[src/rtl/parity_pkg.sv]
// Shared definitions for the odd-parity serial link (transmitter and checker).
package parity_pkg;

    // Transmitter frame sequencing states.
    typedef enum logic [1:0] {
        IDLE   = 2'd0,
        DATA   = 2'd1,
        PARITY = 2'd2
    } tx_state_t;

    // Level held on the serial line between frames.
    localparam logic LINE_IDLE = 1'b1;

    // Odd parity bit for a word of up to 32 bits. Narrower words are
    // zero-extended by the caller; the extra zeros do not change the result.
    function automatic logic odd_parity(input logic [31:0] data);
        return ~^data;
    endfunction

endpackage : parity_pkg

[src/rtl/odd_parity_tx.sv]
// Odd-parity serial transmitter: accepts a word on load/ready, sends it
// LSB-first followed by one parity bit making the frame's ones count odd.
module odd_parity_tx
    import parity_pkg::*;
#(
    parameter int DATA_W = 8
) (
    input  logic              clk,
    input  logic              rst,
    input  logic [DATA_W-1:0] data_in,
    input  logic              load,
    output logic              ready,
    output logic              tx_out,
    output logic              tx_valid,
    output logic              tx_first,
    output logic              tx_last
);

    // Bit counter is just wide enough to index DATA_W bits.
    localparam int CNT_W = (DATA_W > 1) ? $clog2(DATA_W) : 1;
    localparam logic [CNT_W-1:0] LAST_BIT = CNT_W'(DATA_W - 1);
    localparam logic [CNT_W-1:0] CNT_ONE  = CNT_W'(1);

    tx_state_t         state_r;
    logic [DATA_W-1:0] shift_r;
    logic [CNT_W-1:0]  cnt_r;
    logic              parity_r;

    // Idle is the only state that can take a new word.
    assign ready = (state_r == IDLE);

    // Frame sequencer. Outputs are registered one state ahead: the edge that
    // enters a state also loads the line value shown during that state, so
    // bit 0 appears in the cycle right after the accepting edge. The shift
    // register holds the word with the bit currently on the line at index 0,
    // so the next bit to show is always shift_r[1].
    always_ff @(posedge clk or posedge rst) begin
        if (rst) begin
            state_r  <= IDLE;
            shift_r  <= '0;
            cnt_r    <= '0;
            parity_r <= 1'b0;
            tx_out   <= LINE_IDLE;
            tx_valid <= 1'b0;
            tx_first <= 1'b0;
            tx_last  <= 1'b0;
        end else begin
            case (state_r)
                IDLE: begin
                    if (load) begin
                        state_r  <= DATA;
                        shift_r  <= data_in;
                        cnt_r    <= '0;
                        parity_r <= odd_parity(32'(data_in));
                        tx_out   <= data_in[0];
                        tx_valid <= 1'b1;
                        tx_first <= 1'b1;
                        tx_last  <= 1'b0;
                    end else begin
                        state_r  <= IDLE;
                        shift_r  <= shift_r;
                        cnt_r    <= cnt_r;
                        parity_r <= parity_r;
                        tx_out   <= LINE_IDLE;
                        tx_valid <= 1'b0;
                        tx_first <= 1'b0;
                        tx_last  <= 1'b0;
                    end
                end

                DATA: begin
                    shift_r  <= shift_r >> 1;
                    parity_r <= parity_r;
                    tx_valid <= 1'b1;
                    tx_first <= 1'b0;
                    if (cnt_r == LAST_BIT) begin
                        // Last data bit is on the line; parity follows. The
                        // counter holds here so it never wraps inside a frame.
                        state_r <= PARITY;
                        cnt_r   <= cnt_r;
                        tx_out  <= parity_r;
                        tx_last <= 1'b1;
                    end else begin
                        state_r <= DATA;
                        cnt_r   <= cnt_r + CNT_ONE;
                        tx_out  <= shift_r[1];
                        tx_last <= 1'b0;
                    end
                end

                PARITY: begin
                    // Return the line to idle; a load seen now is ignored.
                    state_r  <= IDLE;
                    shift_r  <= shift_r;
                    cnt_r    <= cnt_r;
                    parity_r <= parity_r;
                    tx_out   <= LINE_IDLE;
                    tx_valid <= 1'b0;
                    tx_first <= 1'b0;
                    tx_last  <= 1'b0;
                end

                default: begin
                    // Unreachable encoding: recover to a clean idle line.
                    state_r  <= IDLE;
                    shift_r  <= '0;
                    cnt_r    <= '0;
                    parity_r <= 1'b0;
                    tx_out   <= LINE_IDLE;
                    tx_valid <= 1'b0;
                    tx_first <= 1'b0;
                    tx_last  <= 1'b0;
                end
            endcase
        end
    end

endmodule : odd_parity_tx

[config.mk]
export PLATFORM = asap7
export DESIGN_NAME = odd_parity_tx
export DESIGN_NICKNAME = d
export VERILOG_FILES = /design/src/rtl/parity_pkg.sv /design/src/rtl/odd_parity_tx.sv
export SDC_FILE = /design/constraint.sdc
export NUM_CORES = 1
export LEC_CHECK = 0
export BUFFER_PORTS_ARGS = -buffer_cell BUFx2_ASAP7_75t_R
export CAP_MARGIN = 20
export CORE_AREA = 0.5 0.5 5.4 5.6
export CORNER = TC
export DETAILED_ROUTE_END_ITERATION = 7
export DIE_AREA = 0 0 5.9 6.1
export PLACE_DENSITY_LB_ADDON = 0.08
export SLEW_MARGIN = 30
export SYNTH_ARGS = -nofsm -noshare
export SYNTH_HDL_FRONTEND = slang
export SYNTH_SLANG_ARGS = --single-unit
[constraint.sdc]
# times in ps, capacitances in fF
create_clock -name clk -period 260 [get_ports clk]
set_input_delay 39 -clock clk [delete_from_list [all_inputs] [get_ports clk]]
set_output_delay 39 -clock clk [all_outputs]
set_load 5 [all_outputs]
[asap7_excerpts/config.mk]
# Some lines of asap7/config.mk
# A value set with ?= is a default, which the design's own settings replace.
export DONT_USE_CELLS          = *x1p*_ASAP7* *xp*_ASAP7*
export DONT_USE_CELLS          += SDF* ICG*
export IO_PLACER_H             ?= M4
export IO_PLACER_V             ?= M5
export PLACE_DENSITY ?= 0.60
export MIN_ROUTING_LAYER       ?= M2
export MIN_CLK_ROUTING_LAYER   ?= M4
export MAX_ROUTING_LAYER       ?= M7
[asap7_excerpts/tech.lef]
# Some lines of asap7/lef/asap7_tech_1x_201209.lef
LAYER M1
  TYPE ROUTING ;
  DIRECTION VERTICAL ;
  PITCH 0.036 ;
  WIDTH 0.018 ;
END M1
LAYER M2
  TYPE ROUTING ;
  DIRECTION HORIZONTAL ;
  WIDTH 0.018 ;
  PITCH 0.045 0.036 ;
END M2
LAYER M3
  TYPE ROUTING ;
  DIRECTION VERTICAL ;
  PITCH 0.036 ;
  WIDTH 0.018 ;
END M3
LAYER M4
  TYPE ROUTING ;
  DIRECTION HORIZONTAL ;
  PITCH 0.048 ;
  WIDTH 0.024 ;
END M4
LAYER M5
  TYPE ROUTING ;
  DIRECTION VERTICAL ;
  PITCH 0.048 ;
  WIDTH 0.024 ;
END M5
LAYER M6
  TYPE ROUTING ;
  DIRECTION HORIZONTAL ;
  PITCH 0.064 ;
  WIDTH 0.032 ;
END M6
LAYER M7
  TYPE ROUTING ;
  DIRECTION VERTICAL ;
  PITCH 0.064 ;
  WIDTH 0.032 ;
  TYPE ROUTING ;
  DIRECTION VERTICAL ;
END M7
# Some lines of asap7/lef/asap7sc7p5t_28_R_1x_220121a.lef
SITE asap7sc7p5t
  CLASS CORE ;
  SIZE 0.054 BY 0.270 ;
END asap7sc7p5t
[asap7_excerpts/setRC.tcl]
# Some lines of asap7/setRC.tcl
# Resistance in kohm and capacitance in fF, per um of wire. Final timing uses extracted values instead.
set_layer_rc -layer M2 -resistance 4.62311E-02 -capacitance 1.84542E-01
set_layer_rc -layer M3 -resistance 3.63251E-02 -capacitance 1.53955E-01
set_layer_rc -layer M4 -resistance 2.03083E-02 -capacitance 1.89434E-01
set_layer_rc -layer M5 -resistance 1.93005E-02 -capacitance 1.71593E-01
set_layer_rc -layer M6 -resistance 1.18619E-02 -capacitance 1.76146E-01
set_layer_rc -layer M7 -resistance 1.25311E-02 -capacitance 1.47030E-01
set_wire_rc -signal -resistance 3.23151E-02 -capacitance 1.73323E-01
set_wire_rc -clock -resistance 5.13971E-02 -capacitance 1.44549E-01
[asap7_excerpts/cells.lib]
/* Parts of the Liberty data used for synthesis and timing (excerpt, values as in the source).
   Cells: for some kinds of gate, the type with the most instances after synthesis (run 1). Some
   cells of the worst setup path after synthesis (run 1) are included. Delay tables are given for
   some arcs of that path, cut to the rows and columns near its slews and loads. Of an arc's
   conditions, only those that set its delay on the path are kept. The other tables are samples, cut
   to their first index points. Units and nominal conditions, the same in each file, are given once.
   Other cells, attributes and tables are omitted. */
/* asap7/lib/NLDM/asap7sc7p5t_AO_RVT_TT_nldm_211120.lib.gz */
library (asap7sc7p5t_AO_RVT_TT_nldm_211120) {
  delay_model : table_lookup;
  capacitive_load_unit (1,ff);
  leakage_power_unit : "1pW";
  time_unit : "1ps";
  voltage_unit : "1V";
  nom_temperature : 25;
  nom_voltage : 0.7;
  operating_conditions (PVT_0P7V_25C) {
    process : 1;
    temperature : 25;
    voltage : 0.7;
  }
  cell (AO21x1_ASAP7_75t_R) {
    area : 0.08748;
    leakage_power () {
      value : 121.333;
    }
    pin (Y) {
      direction : output;
      function : "(A1 * A2) + (B)";
    }
    pin (A1) {
      direction : input;
      capacitance : 0.556025;
    }
    pin (A2) {
      direction : input;
      capacitance : 0.57002;
    }
    pin (B) {
      direction : input;
      capacitance : 0.570737;
    }
  }
}
/* asap7/lib/NLDM/asap7sc7p5t_INVBUF_RVT_TT_nldm_220122.lib.gz */
library (asap7sc7p5t_INVBUF_RVT_TT_nldm_211120) {
  lu_table_template (delay_template_7x7_x1) {
    variable_1 : input_net_transition;
    variable_2 : total_output_net_capacitance;
  }
  cell (BUFx3_ASAP7_75t_R) {
    area : 0.08748;
    pin (Y) {
      direction : output;
      function : "A";
      timing () {
        related_pin : "A";
        timing_sense : positive_unate;
        timing_type : combinational;
        cell_rise (delay_template_7x7_x1) {
          index_1 ("20, 40");
          index_2 ("5.76, 11.52");
          values ( \
            "26.961, 34.7612", \
            "32.3295, 40.228" \
          );
        }
      }
    }
    pin (A) {
      direction : input;
      capacitance : 0.62959;
    }
  }
  cell (INVx1_ASAP7_75t_R) {
    area : 0.04374;
    leakage_power () {
      value : 51.1588;
    }
    pin (Y) {
      direction : output;
      function : "!A";
    }
    pin (A) {
      direction : input;
      capacitance : 0.619928;
    }
  }
}
/* asap7/lib/NLDM/asap7sc7p5t_OA_RVT_TT_nldm_211120.lib.gz */
library (asap7sc7p5t_OA_RVT_TT_nldm_211120) {
  lu_table_template (delay_template_7x7_x1) {
    variable_1 : input_net_transition;
    variable_2 : total_output_net_capacitance;
  }
  cell (OAI22x1_ASAP7_75t_R) {
    area : 0.1458;
    pin (Y) {
      direction : output;
      function : "(!A1 * !A2) + (!B1 * !B2)";
      timing () {
        related_pin : "B1";
        timing_sense : negative_unate;
        timing_type : combinational;
        when : "(A1 * A2 * !B2)";
        cell_rise (delay_template_7x7_x1) {
          index_1 ("5, 10, 20, 40");
          index_2 ("0.72, 1.44, 2.88");
          values ( \
            "12.1589, 14.997, 20.6218", \
            "13.4976, 16.3431, 21.9972", \
            "16.0716, 18.9829, 24.6691", \
            "20.0724, 23.5159, 29.8229" \
          );
        }
      }
    }
    pin (A1) {
      direction : input;
      capacitance : 1.07027;
    }
    pin (A2) {
      direction : input;
      capacitance : 1.2082;
    }
    pin (B1) {
      direction : input;
      capacitance : 0.978748;
    }
    pin (B2) {
      direction : input;
      capacitance : 1.12179;
    }
  }
}
/* asap7/lib/NLDM/asap7sc7p5t_SEQ_RVT_TT_nldm_220123.lib */
library (asap7sc7p5t_SEQ_RVT_TT_nldm_220123) {
  lu_table_template (delay_template_7x7) {
    variable_1 : input_net_transition;
    variable_2 : total_output_net_capacitance;
  }
  power_lut_template (passive_power_template_7x1) {
    variable_1 : input_transition_time;
  }
  cell (DFFASRHQNx1_ASAP7_75t_R) {
    area : 0.37908;
    leakage_power () {
      value : 288.555;
    }
    pin (QN) {
      direction : output;
      function : "IQN";
      timing () {
        related_pin : "CLK";
        timing_sense : non_unate;
        timing_type : rising_edge;
        cell_fall (delay_template_7x7) {
          index_1 ("5, 10");
          index_2 ("1.44, 2.88, 5.76");
          values ( \
            "58.133, 67.2161, 80.6453", \
            "59.8579, 68.9454, 82.3745" \
          );
        }
      }
    }
    pin (CLK) {
      direction : input;
      capacitance : 0.462899;
      internal_power () {
        when : "(!D * !RESETN * !SETN * !QN)";
        rise_power (passive_power_template_7x1) {
          index_1 ("5, 10");
          values ( \
            "0.267014, 0.264108" \
          );
        }
      }
    }
    pin (D) {
      direction : input;
      capacitance : 0.561679;
    }
    pin (RESETN) {
      direction : input;
      capacitance : 0.73979;
    }
    pin (SETN) {
      direction : input;
      capacitance : 1.07945;
    }
    ff (IQN,IQNN) {
      clear : "!SETN";
      clocked_on : "CLK";
      next_state : "!D";
      preset : "!RESETN";
    }
  }
}
/* asap7/lib/NLDM/asap7sc7p5t_SIMPLE_RVT_TT_nldm_211120.lib.gz */
library (asap7sc7p5t_SIMPLE_RVT_TT_nldm_211120) {
  lu_table_template (delay_template_7x7_x1) {
    variable_1 : input_net_transition;
    variable_2 : total_output_net_capacitance;
  }
  cell (AND2x2_ASAP7_75t_R) {
    area : 0.08748;
    leakage_power () {
      value : 149.786;
    }
    pin (Y) {
      direction : output;
      function : "(A * B)";
    }
    pin (A) {
      direction : input;
      capacitance : 0.483326;
    }
    pin (B) {
      direction : input;
      capacitance : 0.526322;
    }
  }
  cell (NAND2x1_ASAP7_75t_R) {
    area : 0.08748;
    pin (Y) {
      direction : output;
      function : "(!A) + (!B)";
      timing () {
        related_pin : "A";
        timing_sense : negative_unate;
        timing_type : combinational;
        cell_rise (delay_template_7x7_x1) {
          index_1 ("10, 20, 40, 80");
          index_2 ("1.44, 2.88, 5.76");
          values ( \
            "15.154, 20.9162, 32.3863", \
            "18.7545, 24.5881, 36.0576", \
            "25.3203, 32.1452, 43.7216", \
            "34.8475, 43.9521, 58.3469" \
          );
        }
      }
    }
    pin (A) {
      direction : input;
      capacitance : 0.990183;
    }
    pin (B) {
      direction : input;
      capacitance : 0.990331;
    }
  }
  cell (NOR2x1_ASAP7_75t_R) {
    area : 0.08748;
    pin (Y) {
      direction : output;
      function : "(!A * !B)";
      timing () {
        related_pin : "B";
        timing_sense : negative_unate;
        timing_type : combinational;
        cell_fall (delay_template_7x7_x1) {
          index_1 ("20, 40, 80");
          index_2 ("0.72, 1.44, 2.88");
          values ( \
            "11.6821, 14.8341, 19.867", \
            "15.2783, 19.5744, 26.2043", \
            "20.1884, 25.9605, 35.1044" \
          );
        }
      }
    }
    pin (A) {
      direction : input;
      capacitance : 1.00136;
    }
    pin (B) {
      direction : input;
      capacitance : 1.01718;
    }
  }
  cell (XNOR2x1_ASAP7_75t_R) {
    area : 0.17496;
    leakage_power () {
      value : 232.348;
    }
    pin (Y) {
      direction : output;
      function : "(A * B) + (!A * !B)";
    }
    pin (A) {
      direction : input;
      capacitance : 1.51956;
    }
    pin (B) {
      direction : input;
      capacitance : 1.51635;
    }
  }
}
# After elaboration in Yosys (flattened, before gate mapping)
# Index checks and enable logic that the tools add are counted.
# op_classes
n_eq_ne,5
bitwise,2
n_mux,18
add_sub_neg,1
n_reduce_logical,6
# ops
operator,count
XNOR reduction 32 bit,1
case mux 8 bit (3 select lines),1
case mux 3 bit (3 select lines),1
two-way mux 1 bit,8
two-way mux 8 bit,1
two-way mux 3 bit,2
case mux 1 bit (2 select lines),3
"inequality test 2 bit, second input constant",2
case mux 2 bit (2 select lines),1
AND reduction 2 bit,2
"adder 3 x 1 -> 3 bit, second input constant",1
"== test 3 bit, second input constant",1
AND reduction 3 bit,1
"== test 2 x 1 -> 1 bit, second input constant",1
"== test 2 bit, second input constant",1
logical NOT 2 bit,1
two-way mux 2 bit,1
inverter 1 bit,2
OR reduction 2 bit,1
# totals
register_bits,18
out_inout_bits,5
wordCells,40
in_bits,11

# Longest topological paths before layout
# Gate-level depths: netlist (run 1).
# logic_depth
ltp_word,4
mapped_depth,5
ltp_nobuf,4

# Worst setup path after synthesis (run 1)
# OpenSTA, ideal clock, no wires.
# synth_timing
path_type,register -> register
startpoint,reg state_r[1]
endpoint,reg shift_r[3]
arrival_ps,164.0
setup_slack_ps,67.8
stages_incl_launch_ff,6
setup_time_ps,28.2
t_required_ps,231.8
cell_sequence,DFFASRHQNx1 -> NAND2x1 -> BUFx3 -> NOR2x1 -> AO21x1 -> OAI22x1
# synth_between
elab_chain_cells,3
elab_cells_between_ends,7
# synth_rtl
element,line,text
"start, declared",odd_parity_tx.sv:24,tx_state_t state_r;
"start signal, assigned",odd_parity_tx.sv:39,state_r <= IDLE;
"start signal, assigned",odd_parity_tx.sv:51,state_r <= DATA;
"start signal, assigned",odd_parity_tx.sv:60,state_r <= IDLE;
logical NOT 2 bit / == test 2 bit (equally long branches),odd_parity_tx.sv:48,case (state_r)
inequality test 2 bit (no line) / inverter 1 bit (equally long branches),n/a,
AND reduction 2 bit (no line),n/a,
"end signal, assigned",odd_parity_tx.sv:52,shift_r <= data_in;
"end signal, assigned",odd_parity_tx.sv:61,shift_r <= shift_r;
"end signal, assigned",odd_parity_tx.sv:72,shift_r <= shift_r >> 1;
"end, declared",odd_parity_tx.sv:25,logic [DATA_W-1:0] shift_r;
# Several ways; a longest one is shown, not always the timed one.
# A chain may end at the register's enable or synchronous reset.

# Worst setup path after layout (run 1)
# layout_timing
startpoint,reg state_r[1]
endpoint,out ready
# layout_between
elab_chain_cells,1
# layout_rtl
element,line,text
logical NOT 2 bit,odd_parity_tx.sv:30,assign ready = (state_r == IDLE);
"end, declared",odd_parity_tx.sv:12,"output logic ready,"
# No other way between the ends.

# Cells and area after synthesis (run 1), for the excerpt's cell types
# synth_cell_usage
cell,count,total_area_um2
DFFASRHQNx1,16,6.065
INVx1,15,0.656
AO21x1,8,0.700
AND2x2,6,0.525
XNOR2x1,5,0.875
NOR2x1,4,0.350
NAND2x1,3,0.262
OAI22x1,2,0.292
BUFx3,1,0.087
types not in the excerpt (11),26,2.785
all cells,86,12.597

# Cell delays on the worst setup path before layout (run 1)
# OpenSTA, ideal clock, no wires.
# synth_launch
path_type,register -> register
launch_clock_arrival_ps,0.0
# synth_arcs
cell,arc,edge_in_out,input_transition_ps,load_cap_fF,arc_delay_ps,out_arrival_ps
DFFASRHQNx1,CLK -> QN,rise -> fall,0.0,1.49,56.7,56.7
NAND2x1,A -> Y,fall -> rise,28.1,2.74,27.0,83.7
BUFx3,A -> Y,rise -> rise,33.7,6.59,31.8,115.5
NOR2x1,B -> Y,rise -> fall,23.8,0.57,11.7,127.2
AO21x1,B -> Y,fall -> fall,11.1,0.98,23.4,150.6
OAI22x1,B1 -> Y,fall -> rise,11.8,0.56,13.3,164.0
# synth_path_end
arrival_ps,164.0
t_required_ps,231.8
setup_slack_ps,67.8

==> impl_results.md, run 1 <==
- DR DRC count: 0
- P_leak: roughly 0.0095 µW
- Yosys cell types: 20
- Sw frac: 0.369
- Post-CTS Hold Fix Bufs: 0
- Setup bufs post-CTS: 0
- RD Place Congestion: 0.502
- Max FO, Critical Path: 10
- Synth Warn #: 1
- GR Overflow Total: 0
- Min Tclk post-route: approximately 230 ps
- # nets final: between 100 and 150
- Vias per std cell: between 5 and 6
- TritonCTS clock tree: done
- Worst vdd ir: approximately 8 mV
- Initial Util: 0.533
- WL M4: roughly 15 µm
- Slowest-stage cell, CP: DFFASRHQNx1
- Clock Tree Buf Depth: 2
- IO Pins: 16
- Worst path cell trace: BUFx3 -> AND2x2 -> BUFx2
- Req. time, crit path: 221 ps
- Max-cap viol count: 0
- Vias after detailed routing: a little over 800
- Worst reg2reg endpoint: tx_out
- CP arrival: roughly 190 ps
- CP endpoint kind: output pin
- Die ar.: 36.0 µm²
- CTS sink count: 16
- Maximum clock rate: about 4300 MHz
- Total wire length: ~200 µm
- WL M3: ~100 µm
- Max-slew violations: 0
- I/O Buffers: 15
- P_int: between 200 and 250 µW
- Startpoint class of the critical path: register
- Sequential area share after synthesis: 0.481
- Total power: about 340 µW
- Top sig layer: M5
- Final Cycle Share: 0.896
- P per Cell Area: between 20000 and 25000 nW/µm²
- Die X: just under 6 µm
- Area Overhead vs Synth: 25.8%
- Final-report setup violation count: 0
- Sequential power share: 0.382
- Post-synthesis register bit count: 16
- First-pass GRT wire length: 337 µm
- RSZ-0062 raised after global routing: false
- M2 Routed Length: around 76 µm
- Setup tns final: 0 ps
- Antenna viol nets, final: 0
- Die outline height: about 6 µm
- Vias in the first global route: roughly 820
- Tot GR Track Use: 0.0765
- Worst-skew pair later-pin latency: 44 ps
- Worst-margin pin slew: 71.6 ps
- Ant diodes: 0
- Hold Fails Final Rpt: 0
- CTS Root Buffer Type: BUFx2
- Combinational share of power: 0.475
- Crit Path Category: reg2out
- Cell Area, Synth: ~13 µm²
- # resized after CTS: 0
- NetSw: approximately 120 µW
- Drt first pass iters: 3
- Worst path max stage delay: slightly below 70 ps
- Initial drt markers: 21
- Flop-to-flop setup slack: 57 ps
- Worst R2R Start: cnt_r[0]
- Clock skew: a little over 3 ps
- Largest net degree at the start of global routing: 17
- H-tree levels: 1
- Status: completed
- Filler cells: about 140
- Average size of a mapped cell: around 0.15 µm²
- Cts bufs inserted: 3
- DR WL/cell: ~1.3 µm
- Clk pwr share: 0.143
- Slew margin rel.: 0.776
- Core area: between 20 and 25 µm²
- Hold WC Path Type: in2async
- R2R cell count: 4
- Clk slew on worst S/H paths: 29 ps
- Row count: 18
- Layout cell share with drive strength beyond 1: 0.325
- Hpwl dp: between 150 and 200 µm
- Synth Instances: 86
==> logic make-up after synthesis <==
group	count (synthesis)	share of synthesized area
AND/OR/NAND/NOR	18	0.125
other	1	0.00347
AO/OA/AOI/OAI	24	0.213
buffers and inverters	20	0.0822
flip-flops	16	0.481
XOR/XNOR	7	0.0949
==> metrics by stage <==
stage | hold slack (ps) | setup slack, ps | instances | area, µm² | utilization
floorplan | 50.9 | 67.8 | 101 | 13.3 | -
global placement | 58.8 | 62.8 | 152 | 15.5 | 0.654
detailed placement | 58.2 | 61.7 | 152 | 15.5 | 0.654
CTS | 13.1 | 26.8 | 156 | 15.8 | 0.671
global route | 14.2 | 20.3 | 156 | 15.8 | 0.671
finish | 12.4 | 27.0 | 156 | 15.8 | 0.671
==> cells in the final DEF (no fill, tap or decap), drive strengths merged <==
| cell | netlist | final |
|---|---|---|
| OAI22 | 2 | 2 |
| AO32 | 5 | 5 |
| AND3 | 1 | 1 |
| NOR2 | 4 | 4 |
| AOI211 | 1 | 1 |
| AND2 | 6 | 6 |
| OA211 | 2 | 2 |
| INV | 15 | 15 |
| AO21 | 8 | 8 |
| TIEHI | 1 | 16 |
| AO22 | 3 | 3 |
| XNOR2 | 7 | 7 |
| OA21 | 3 | 3 |
| NAND2 | 3 | 3 |
| DFFASRHQN | 16 | 16 |
| OR3 | 2 | 2 |
| OR2 | 2 | 2 |
| BUF | 5 | 24 |
==> power groups by stage <==
stage	Clock (µW)	Combinational [µW]	Sequential (µW)
detailed placement	0	160	131
floorplan	0	134	128
global placement	0	159	130
global route	50.2	167	130
CTS	48.2	160	129
finish	48.3	160	129
==> cell type report <==
type | count | area (µm²) | share of cell area
Multi-Input combinational cell | 49 | 5.45 | 0.344
Inverter | 15 | 0.656 | 0.0414
Clock buffer | 4 | 0.394 | 0.0248
Timing Repair Buffer | 20 | 1.53 | 0.0966
Tie cell | 16 | 0.700 | 0.0442
Sequential cell | 16 | 6.07 | 0.383
Tap cell | 36 | 1.05 | 0.0662
==> Yosys cell counts <==
cell type | instances | area (µm²)
DFFASRHQNx1 | 16 | 6.07
XNOR2x1 | 5 | 0.875
BUFx2 | 4 | 0.292
OA21x2 | 3 | 0.306
AO22x1 | 3 | 0.394
OR3x1 | 2 | 0.175
AND3x1 | 1 | 0.0875
AND2x2 | 6 | 0.525
XNOR2x2 | 2 | 0.321
NAND2x1 | 3 | 0.262
AO32x1 | 5 | 0.583
NOR2x1 | 4 | 0.350
BUFx3 | 1 | 0.0875
INVx1 | 15 | 0.656
TIEHIx1 | 1 | 0.0437
OA211x2 | 2 | 0.233
AOI211x1 | 1 | 0.175
OAI22x1 | 2 | 0.292
AO21x1 | 8 | 0.700
OR2x2 | 2 | 0.175
==> worst max-delay path, delay by kind of cell, from the launching register on <==
kind          cells  cell delay (ps)
flops             1               68
buf+inv           2               58
simple gates      1               23
==> state kept, by name (all words and copies together), names as in the netlist <==
name	cells
cnt_r	3
parity_r	1
state_r	2
shift_r	7
tx_out	1
tx_valid	1
tx_first	1
==> worst max-delay path by stage <==
stage                       endpoint  cells past startpoint  slack (ps)       start
after floorplan           shift_r[3]                      5          68  state_r[1]
after global placement        tx_out                      4          63    cnt_r[0]
after detailed placement    cnt_r[0]                      4          62    cnt_r[0]
after CTS                      ready                      3          27  state_r[1]
after global routing           ready                      3          20  state_r[1]
final                          ready                      3          27  state_r[1]
==> layer usage <==
| layer | GRT usage | up-vias |
|---|---|---|
| M1 | - | 324 |
| M2 | 0.173 | 450 |
| M3 | 0.159 | 43 |
| M4 | 0.0178 | 9 |
| M5 | 0.0265 | 0 |
| M6 | 0 | 0 |
| M7 | 0 | - |
(Power assumes the default switching activity.)
==> run 2: changes to the inputs <==
--- a/config.mk
+++ b/config.mk
@@ -5,12 +5,13 @@
 export SDC_FILE = /design/constraint.sdc
 export NUM_CORES = 1
 export LEC_CHECK = 0
+export ABC_AREA = 1
 export BUFFER_PORTS_ARGS = -buffer_cell BUFx2_ASAP7_75t_R
 export CAP_MARGIN = 20
-export CORE_AREA = 0.5 0.5 5.4 5.6
+export CORE_AREA = 0.5 0.5 5.7 5.9
 export CORNER = TC
 export DETAILED_ROUTE_END_ITERATION = 7
-export DIE_AREA = 0 0 5.9 6.1
+export DIE_AREA = 0 0 6.2 6.4
 export PLACE_DENSITY_LB_ADDON = 0.08
 export SLEW_MARGIN = 30
 export SYNTH_ARGS = -nofsm -noshare
==> constraint.sdc (replaced) <==
# times in ps, capacitances in fF
create_clock -name clk -period 210 [get_ports clk]
set_input_delay 31.5 -clock clk [delete_from_list [all_inputs] [get_ports clk]]
set_output_delay 31.5 -clock clk [all_outputs]
set_load 0.5 [all_outputs]
==> run 2 against run 1 <==
Net effect:
- sequential power increased by 16%
- first-iteration DRC count decreased by 29%
- register-to-register slack got worse by 50 ps
- clock power decreased by 16%
- critical path depth increased by 3
- design area increased by 2.9%
- via count increased by 5.3%
- highest routed layer unchanged
- power increased by 21%
- clock-buffer cell count decreased by 1
- synthesized area increased by 1.4%
==> impl_results.md, run 2 <==
- Synth Warn #: 1 (unchanged)
- RSZ-0062 raised after global routing: false
- Vias in the first global route: 814 (-1.2%)
- Critical path launch point: state_r[1]
- Average size of a mapped cell: 0.154 µm² (+5.1%)
- Cell taking the most area after synthesis: DFFASRHQNx1
- Setup bufs post-CTS: 2 (+2)
- Max FO, Critical Path: 8 (-2)
- H-tree levels: 1 (unchanged)
- Initial Util: 0.485 (-0.0480)
- Drt first pass iters: 2 (-1)
- I/O Buffers: 15 (unchanged)
- Hold Fails Final Rpt: 0 (unchanged)
- Initial drt markers: 15 (-29%)
- Cts bufs inserted: 3 (unchanged)
- Crit Path Category: reg2reg
- Ant diodes: 0 (unchanged)
- Largest register FFs: 7 (unchanged)
- Top_reg_cell synth: DFFASRHQNx1
- Hold Path Stages: 3
- P_leak: 0.0101 µW (+6.3%)
- Hold path startpoint: load
- Area Overhead vs Synth: 27.7%
- Largest net degree at the start of global routing: 17 (unchanged)
- Worst path cell trace: BUFx3 -> NAND2x2 -> AND2x4 -> INVx2 -> NOR2x1 -> AO21x1
- Synth top area share: 0.475 (-0.00660)
- TritonCTS clock tree: done
- First-pass GRT wire length: 345 µm (+2.4%)
- DR WL/cell: 1.24 µm (-3.5%)
- Buf+Inv Stages, Crit Path: 2 (unchanged)
- Most common cell in the netlist: DFFASRHQNx1
- Area after DPL: 15.9 µm² (+3.0%)
- Biggest register: shift_r
- Most frequent cells in the layout: 18 x BUFx2, 16 x DFFASRHQNx1, 16 x TIEHIx1
- Post-synthesis register bit count: 16 (unchanged)
- GR Overflow Total: 0 (unchanged)
- Ys async rst share: 1.00 (unchanged)
- CTS Root Buffer Type: BUFx2
- Final-report setup violation count: 0 (unchanged)
- Clock skew: 2.78 ps (-0.306 ps)
- Hold WC Path Type: in2reg
- Hpwl dp: 163 µm (+3.3%)
- Maximum clock rate: 4930 MHz
- Crit path depth: 6 (+3)
- Row count: 19 (+1)
- Vias after detailed routing: 870 (+5.3%)
- Largest registers: shift_r (7), cnt_r (3), state_r (2)
- Min Tclk post-route: slightly above 200 ps
- WL M4: 17 µm (+13%)
- Vias per std cell: 5.44 (+2.7%)
- WL M3: 95 µm (-7.8%)
- Setup tns final: 0 ps (unchanged)
- M2 Routed Length: 78 µm (+2.6%)
- Clock Tree Buf Depth: 2 (unchanged)
- Post-synth top cells: 16 x DFFASRHQNx1, 13 x INVx1, 7 x AO21x1, 7 x AO22x1, 7 x XOR2x2
- Largest cells by area after synthesis: DFFASRHQNx1 47%, XOR2x2 8.8%, AO22x1 7.2%
- Startpoint class of the critical path: register
- Sequential area share after synthesis: 0.475 (-0.00660)
- DR DRC count: 0 (unchanged)
- Worst-margin pin slew: 136 ps (+64.1 ps)
- Clk slew on worst S/H paths: 26 ps (-4 ps)
- Post-CTS Hold Fix Bufs: 0 (unchanged)
- Max-slew violations: 0 (unchanged)
- CTS sink count: 16 (unchanged)
- Die X: 6.20 µm (+5.1%)
- # nets final: 135 (+2.3%)
- Core area: 26.3 µm² (+11%)
- Req. time, crit path: 236 ps (+15 ps)
- Tot GR Track Use: 0.0716 (-0.00486)
- Synth Instances: 83 (-3.5%)
- Die ar.: 39.7 µm² (+10%)
- Worst vdd ir: 8.97 mV (+12%)
- CP arrival: 229 ps (+35 ps)
- Final Cycle Share: 0.967
- RD Place Congestion: 0.484 (-3.6%)
- Status: completed
- Worst-skew pair later-pin latency: 42 ps (about the same)
- Max-cap viol count: 0 (unchanged)
- Yosys cell types: 23 (+15%)
- Worst path max stage delay: 64 ps (-3 ps)
- Slowest-stage cell, CP: DFFASRHQNx1
- Antenna viol nets, final: 0 (unchanged)
- CP delay by family, top: flip-flops
- Layout cell share with drive strength beyond 1: 0.352 (+0.0275)
- Slew margin rel.: 0.576 (-0.200)
- R2R cell count: 6 (+2)
- Worst R2R Start: state_r[1]
- # resized after CTS: 0 (unchanged)
- CP endpoint kind: register
- Post-route cell area: 16.3 µm² (+2.9%)
- P per Cell Area: 25000 nW/µm² (+18%)
- Total wire length: 198 µm (-1.0%)
- Die outline height: 6.40 µm (+4.9%)
- Most common cell after layout, fill and taps aside: BUFx2
- Cell Area, Synth: 12.8 µm² (+1.4%)
- IO Pins: 16 (unchanged)
[run 2: cell types whose count changed in the layout (fill, tap and decap cells not counted), sizes merged, moves of 2 or more]
cell / change
XNOR2: -6
OA211: -2
NAND2: +3
OA21: -2
AND3: +4
XOR2: +7
AO32: -5
OAI21: +3
OR2: -2
AND2: -4
AO22: +4
[run 2: worst paths after layout]
check	endpoint	slack, ps
worst max-delay path	shift_r[1]	7
worst min-delay path	tx_valid	11
worst max register to register	shift_r[1]	7
worst min register to register	tx_out	57
max in group asynchronous	tx_out	130
min in group asynchronous	shift_r[2]	16
[run 2: through the flow]
step	util	cells	power [µW]	setup slack (ps)	hold slack, ps
3_3_place_gp	0.605	155	365	11.8	58.4
5_1_grt	0.620	160	425	1.80	10.6
3_5_place_dp	0.605	155	365	6.43	58.7
4_1_cts	0.620	160	410	7.97	10.8
2_1_floorplan	-	98	323	5.67	40.3
6_report	0.620	160	408	6.96	11.3
[run 2: per-layer routing]
| metal | global-route usage | up-vias | part of all wire |
|---|---|---|---|
| M1 | - | 330 | - |
| M3 | 0.127 | 56 | 0.48 |
| M6 | 0 | 0 | 0 |
| M4 | 0.0216 | 11 | 0.086 |
| M2 | 0.187 | 473 | 0.39 |
| M5 | 0.0239 | 0 | 0.030 |
| M7 | 0 | - | 0 |
[run 2: cell families after synthesis]
logic type,count (synthesis),synth area share
AND/OR/NAND/NOR,20,0.160
buffers and inverters,17,0.0742
other,1,0.00342
flip-flops,16,0.475
XOR/XNOR,8,0.100
AO/OA/AOI/OAI,21,0.187
[run 2: worst register-to-register path, stage delays in order, from the launching register on]
cell         delay (ps)
DFFASRHQNx1          64
BUFx3                28
NAND2x2              20
AND2x4               27
INVx2                17
NOR2x1               13
AO21x1               17
[run 2: final cells by class]
class	instances	area [µm²]
fillers	161	10.0
flip-flops and latches	16	6.07
multi-input cells	49	5.72
repair buffers	22	1.71
well taps	38	1.11
inverters	16	0.802
tie cells	16	0.700
clock buffers	3	0.219
[run 2: power breakdown]
part	switching [µW]	internal [µW]	leakage [µW]	total, µW
combinational	111	106	0.00728	218
clock	25.8	14.9	0.000205	40.7
sequential	16.0	134	0.00266	150
total	153	255	0.0101	408
==> run 3: changes to the inputs <==
==> config.mk (replaced) <==
export PLATFORM = asap7
export DESIGN_NAME = odd_parity_tx
export DESIGN_NICKNAME = d
export VERILOG_FILES = /design/src/rtl/parity_pkg.sv /design/src/rtl/odd_parity_tx.sv
export SDC_FILE = /design/constraint.sdc
export NUM_CORES = 1
export LEC_CHECK = 0
export BUFFER_PORTS_ARGS = -buffer_cell BUFx2_ASAP7_75t_R
export CAP_MARGIN = 20
export CORE_AREA = 1 1 6.2 6.4
export CORNER = TC
export DETAILED_ROUTE_END_ITERATION = 7
export DIE_AREA = 0 0 7.2 7.4
export PLACE_DENSITY_LB_ADDON = 0.08
export SYNTH_ARGS = -nofsm -noshare
export SYNTH_HDL_FRONTEND = slang
export SYNTH_SLANG_ARGS = --single-unit
==> run 3 against run 2 <==
Net effect:
- register-to-register slack about the same
- final cell count is 1.9% higher
- routed wire length increased by 12%
- clock power is 47% higher
- worst setup slack lost 1.1 ps
- maximum frequency shrank 0.56%
- largest power group unchanged
- clock skew rose by 1.4 ps
- flip-flop and latch count unchanged
- power rose by 3.7%
- critical path depth decreased by 3
- die area up 34%
==> impl_results.md, run 3 (synthesis results as in run 1) <==
- Status: completed
- Worst-margin pin slew: 137 ps (+0.766 ps)
- Setup tns final: 0 ps (unchanged)
- DR DRC count: 0 (unchanged)
- GR Overflow Total: 0 (unchanged)
- Final-report setup violation count: 0 (unchanged)
- Largest registers: shift_r (7), cnt_r (3), state_r (2)
- Layout cell share with drive strength beyond 1: 0.360 (+0.00754)
- Max-slew violations: 0 (unchanged)
- Post-CTS Hold Fix Bufs: 0 (unchanged)
- Vias after detailed routing: 877 (+0.80%)
- Largest register FFs: 7 (unchanged)
- Largest net degree at the start of global routing: 17 (unchanged)
- CP endpoint kind: output pin
- TritonCTS clock tree: done
- Flop-to-flop setup slack: 8 ps (about the same)
- IO Pins: 16 (unchanged)
- Max-cap viol count: 0 (unchanged)
- Vias in the first global route: 864 (+6.1%)
- Clk slew on worst S/H paths: 30 ps (+5 ps)
- Startpoint class of the critical path: register
- CTS Root Buffer Type: BUFx2
- Ant diodes: 0 (unchanged)
- Final Cycle Share: 0.972 (+0.00546)
- I/O Buffers: 15 (unchanged)
- Clock skew: 4.21 ps (+1.43 ps)
- Hold Fails Final Rpt: 0 (unchanged)
- Final Util: 0.628 (+0.00831)
- Tot GR Track Use: 0.0583 (-0.0134)
- Drt first pass iters: 2 (unchanged)
- Antenna viol nets, final: 0 (unchanged)
- CTS sink count: 16 (unchanged)
- RD Place Congestion: 0.485 (+0.31%)
- Fin cells: 163 (+1.9%)
- Sequential Area: 6.07 µm² (unchanged)
- Die ar.: 53.3 µm² (+34%)
- Hold WC Path Type: in2reg
- Req. time, crit path: 179 ps (-58 ps)
- Initial Util: 0.479 (-0.00665)
- Worst-skew pair later-pin latency: 45 ps (+3 ps)
- Area Overhead vs Synth: 31.3%
- H-tree levels: 1 (unchanged)
- Core area: 26.3 µm² (unchanged)
- Most common cell after layout, fill and taps aside: BUFx2
- P per Cell Area: 25600 nW/µm² (+2.3%)
- P_leak: 0.0107 µW (+5.0%)
- Crit Path Category: reg2out
- First-pass GRT wire length: 376 µm (+9.0%)
- Vias per std cell: 5.38 (-1.1%)
- # nets final: 137 (+1.5%)
- Hpwl dp: 171 µm (+4.9%)
- Min Tclk post-route: 204 ps (+1.15 ps)
- Placed cells: 154 (-0.65%)
- RSZ-0062 raised after global routing: false
- Slew margin rel.: 0.573 (-0.00240)
- Die outline height: 7.40 µm (+16%)
- Cts bufs inserted: 3 (unchanged)
- CP arrival: 173 ps (-57 ps)
- Biggest register: shift_r
- Initial drt markers: 3 (-12)
- DR WL/cell: 1.36 µm (+9.6%)
- Die X: 7.20 µm (+16%)
- Row count: 19 (unchanged)
- Most frequent cells in the layout: 17 x BUFx2, 16 x DFFASRHQNx1, 16 x TIEHIx1
- Total wire length: 221 µm (+12%)
- Clock Tree Buf Depth: 2 (unchanged)
- Filler cells: 160 (-0.62%)
- WHS: 12.4 ps (+1.17 ps)
- Max FO, Critical Path: 5 (-3)
- Worst vdd ir: 13.8 mV (+54%)
- Multi-input gate area: 5.57 µm² (-2.6%)
- Maximum clock rate: 4900 MHz (-0.56%)
-- run 3: cell types whose count changed in the layout (fill, tap and decap cells not counted), sizes merged, moves of 2 or more --
cell and delta:
XOR2 -7, XNOR2 +6, AO32 +5, AND2 +4, AND3 -4, AO22 -4
BUF +4, NAND2 -3, OAI21 -3, OA21 +2, OA211 +2, OR2 +2
-- run 3: stage by stage --
step           power [µW]  setup slack [ps]  cell area, µm²
6_report              423              5.81            16.5
3_3_place_gp          348              17.8            15.6
5_1_grt               438             0.667            16.5
4_1_cts               420              1.73            16.4
3_5_place_dp          350              14.9            15.6
2_1_floorplan         307              17.8            13.3
-- run 3: final timing paths --
kind | startpoint | depth (start not counted) | to
setup / recovery | state_r[1] | 3 | ready
hold / removal | load | 2 | tx_first
setup reg to reg | state_r[1] | 5 | tx_out
hold reg to reg | shift_r[5] | 1 | shift_r[4]
max in group asynchronous | rst | 2 | tx_out
min in group asynchronous | rst | 2 | parity_r
-- run 3: where the power goes --
part / switching, µW / total (µW) / internal (µW) / leakage (µW)
registers: 20.2 / 156 / 136 / 0.00268
clock network: 29.4 / 60.0 / 30.6 / 0.000443
logic: 92.6 / 207 / 115 / 0.00753
-- run 3: layout make-up --
class	count	area share
Sequential cell	16	0.367
Multi-Input combinational cell	49	0.337
Tie cell	16	0.0423
Timing Repair Buffer	25	0.123
Clock buffer	4	0.0238
Inverter	15	0.0397
Tap cell	38	0.0670
-- run 3: critical path, stage by stage, from the launching register on --
cell and delay, ps:
DFFASRHQNx1 65, BUFx3 28, AND2x4 19, BUFx3 16
-- run 3: metal layers --
metal | wire length, µm | up-vias | GRT usage
M6 | 0 | 0 | 0
M1 | - | 335 | -
M2 | 79 | 490 | 0.112
M3 | 115 | 40 | 0.124
M7 | 0 | - | 0
M4 | 18 | 12 | 0.0215
M5 | 8 | 0 | 0.0285
-- run 3: repair_timing --
item | CTS | global route
endpoints found under the setup margin | 2 | 5
setup buffers | 5 | 0
cloned | 0 | 0
pin swaps | 0 | 1
hold endpoints to repair | 0 | 0
resized for setup | 0 | 3
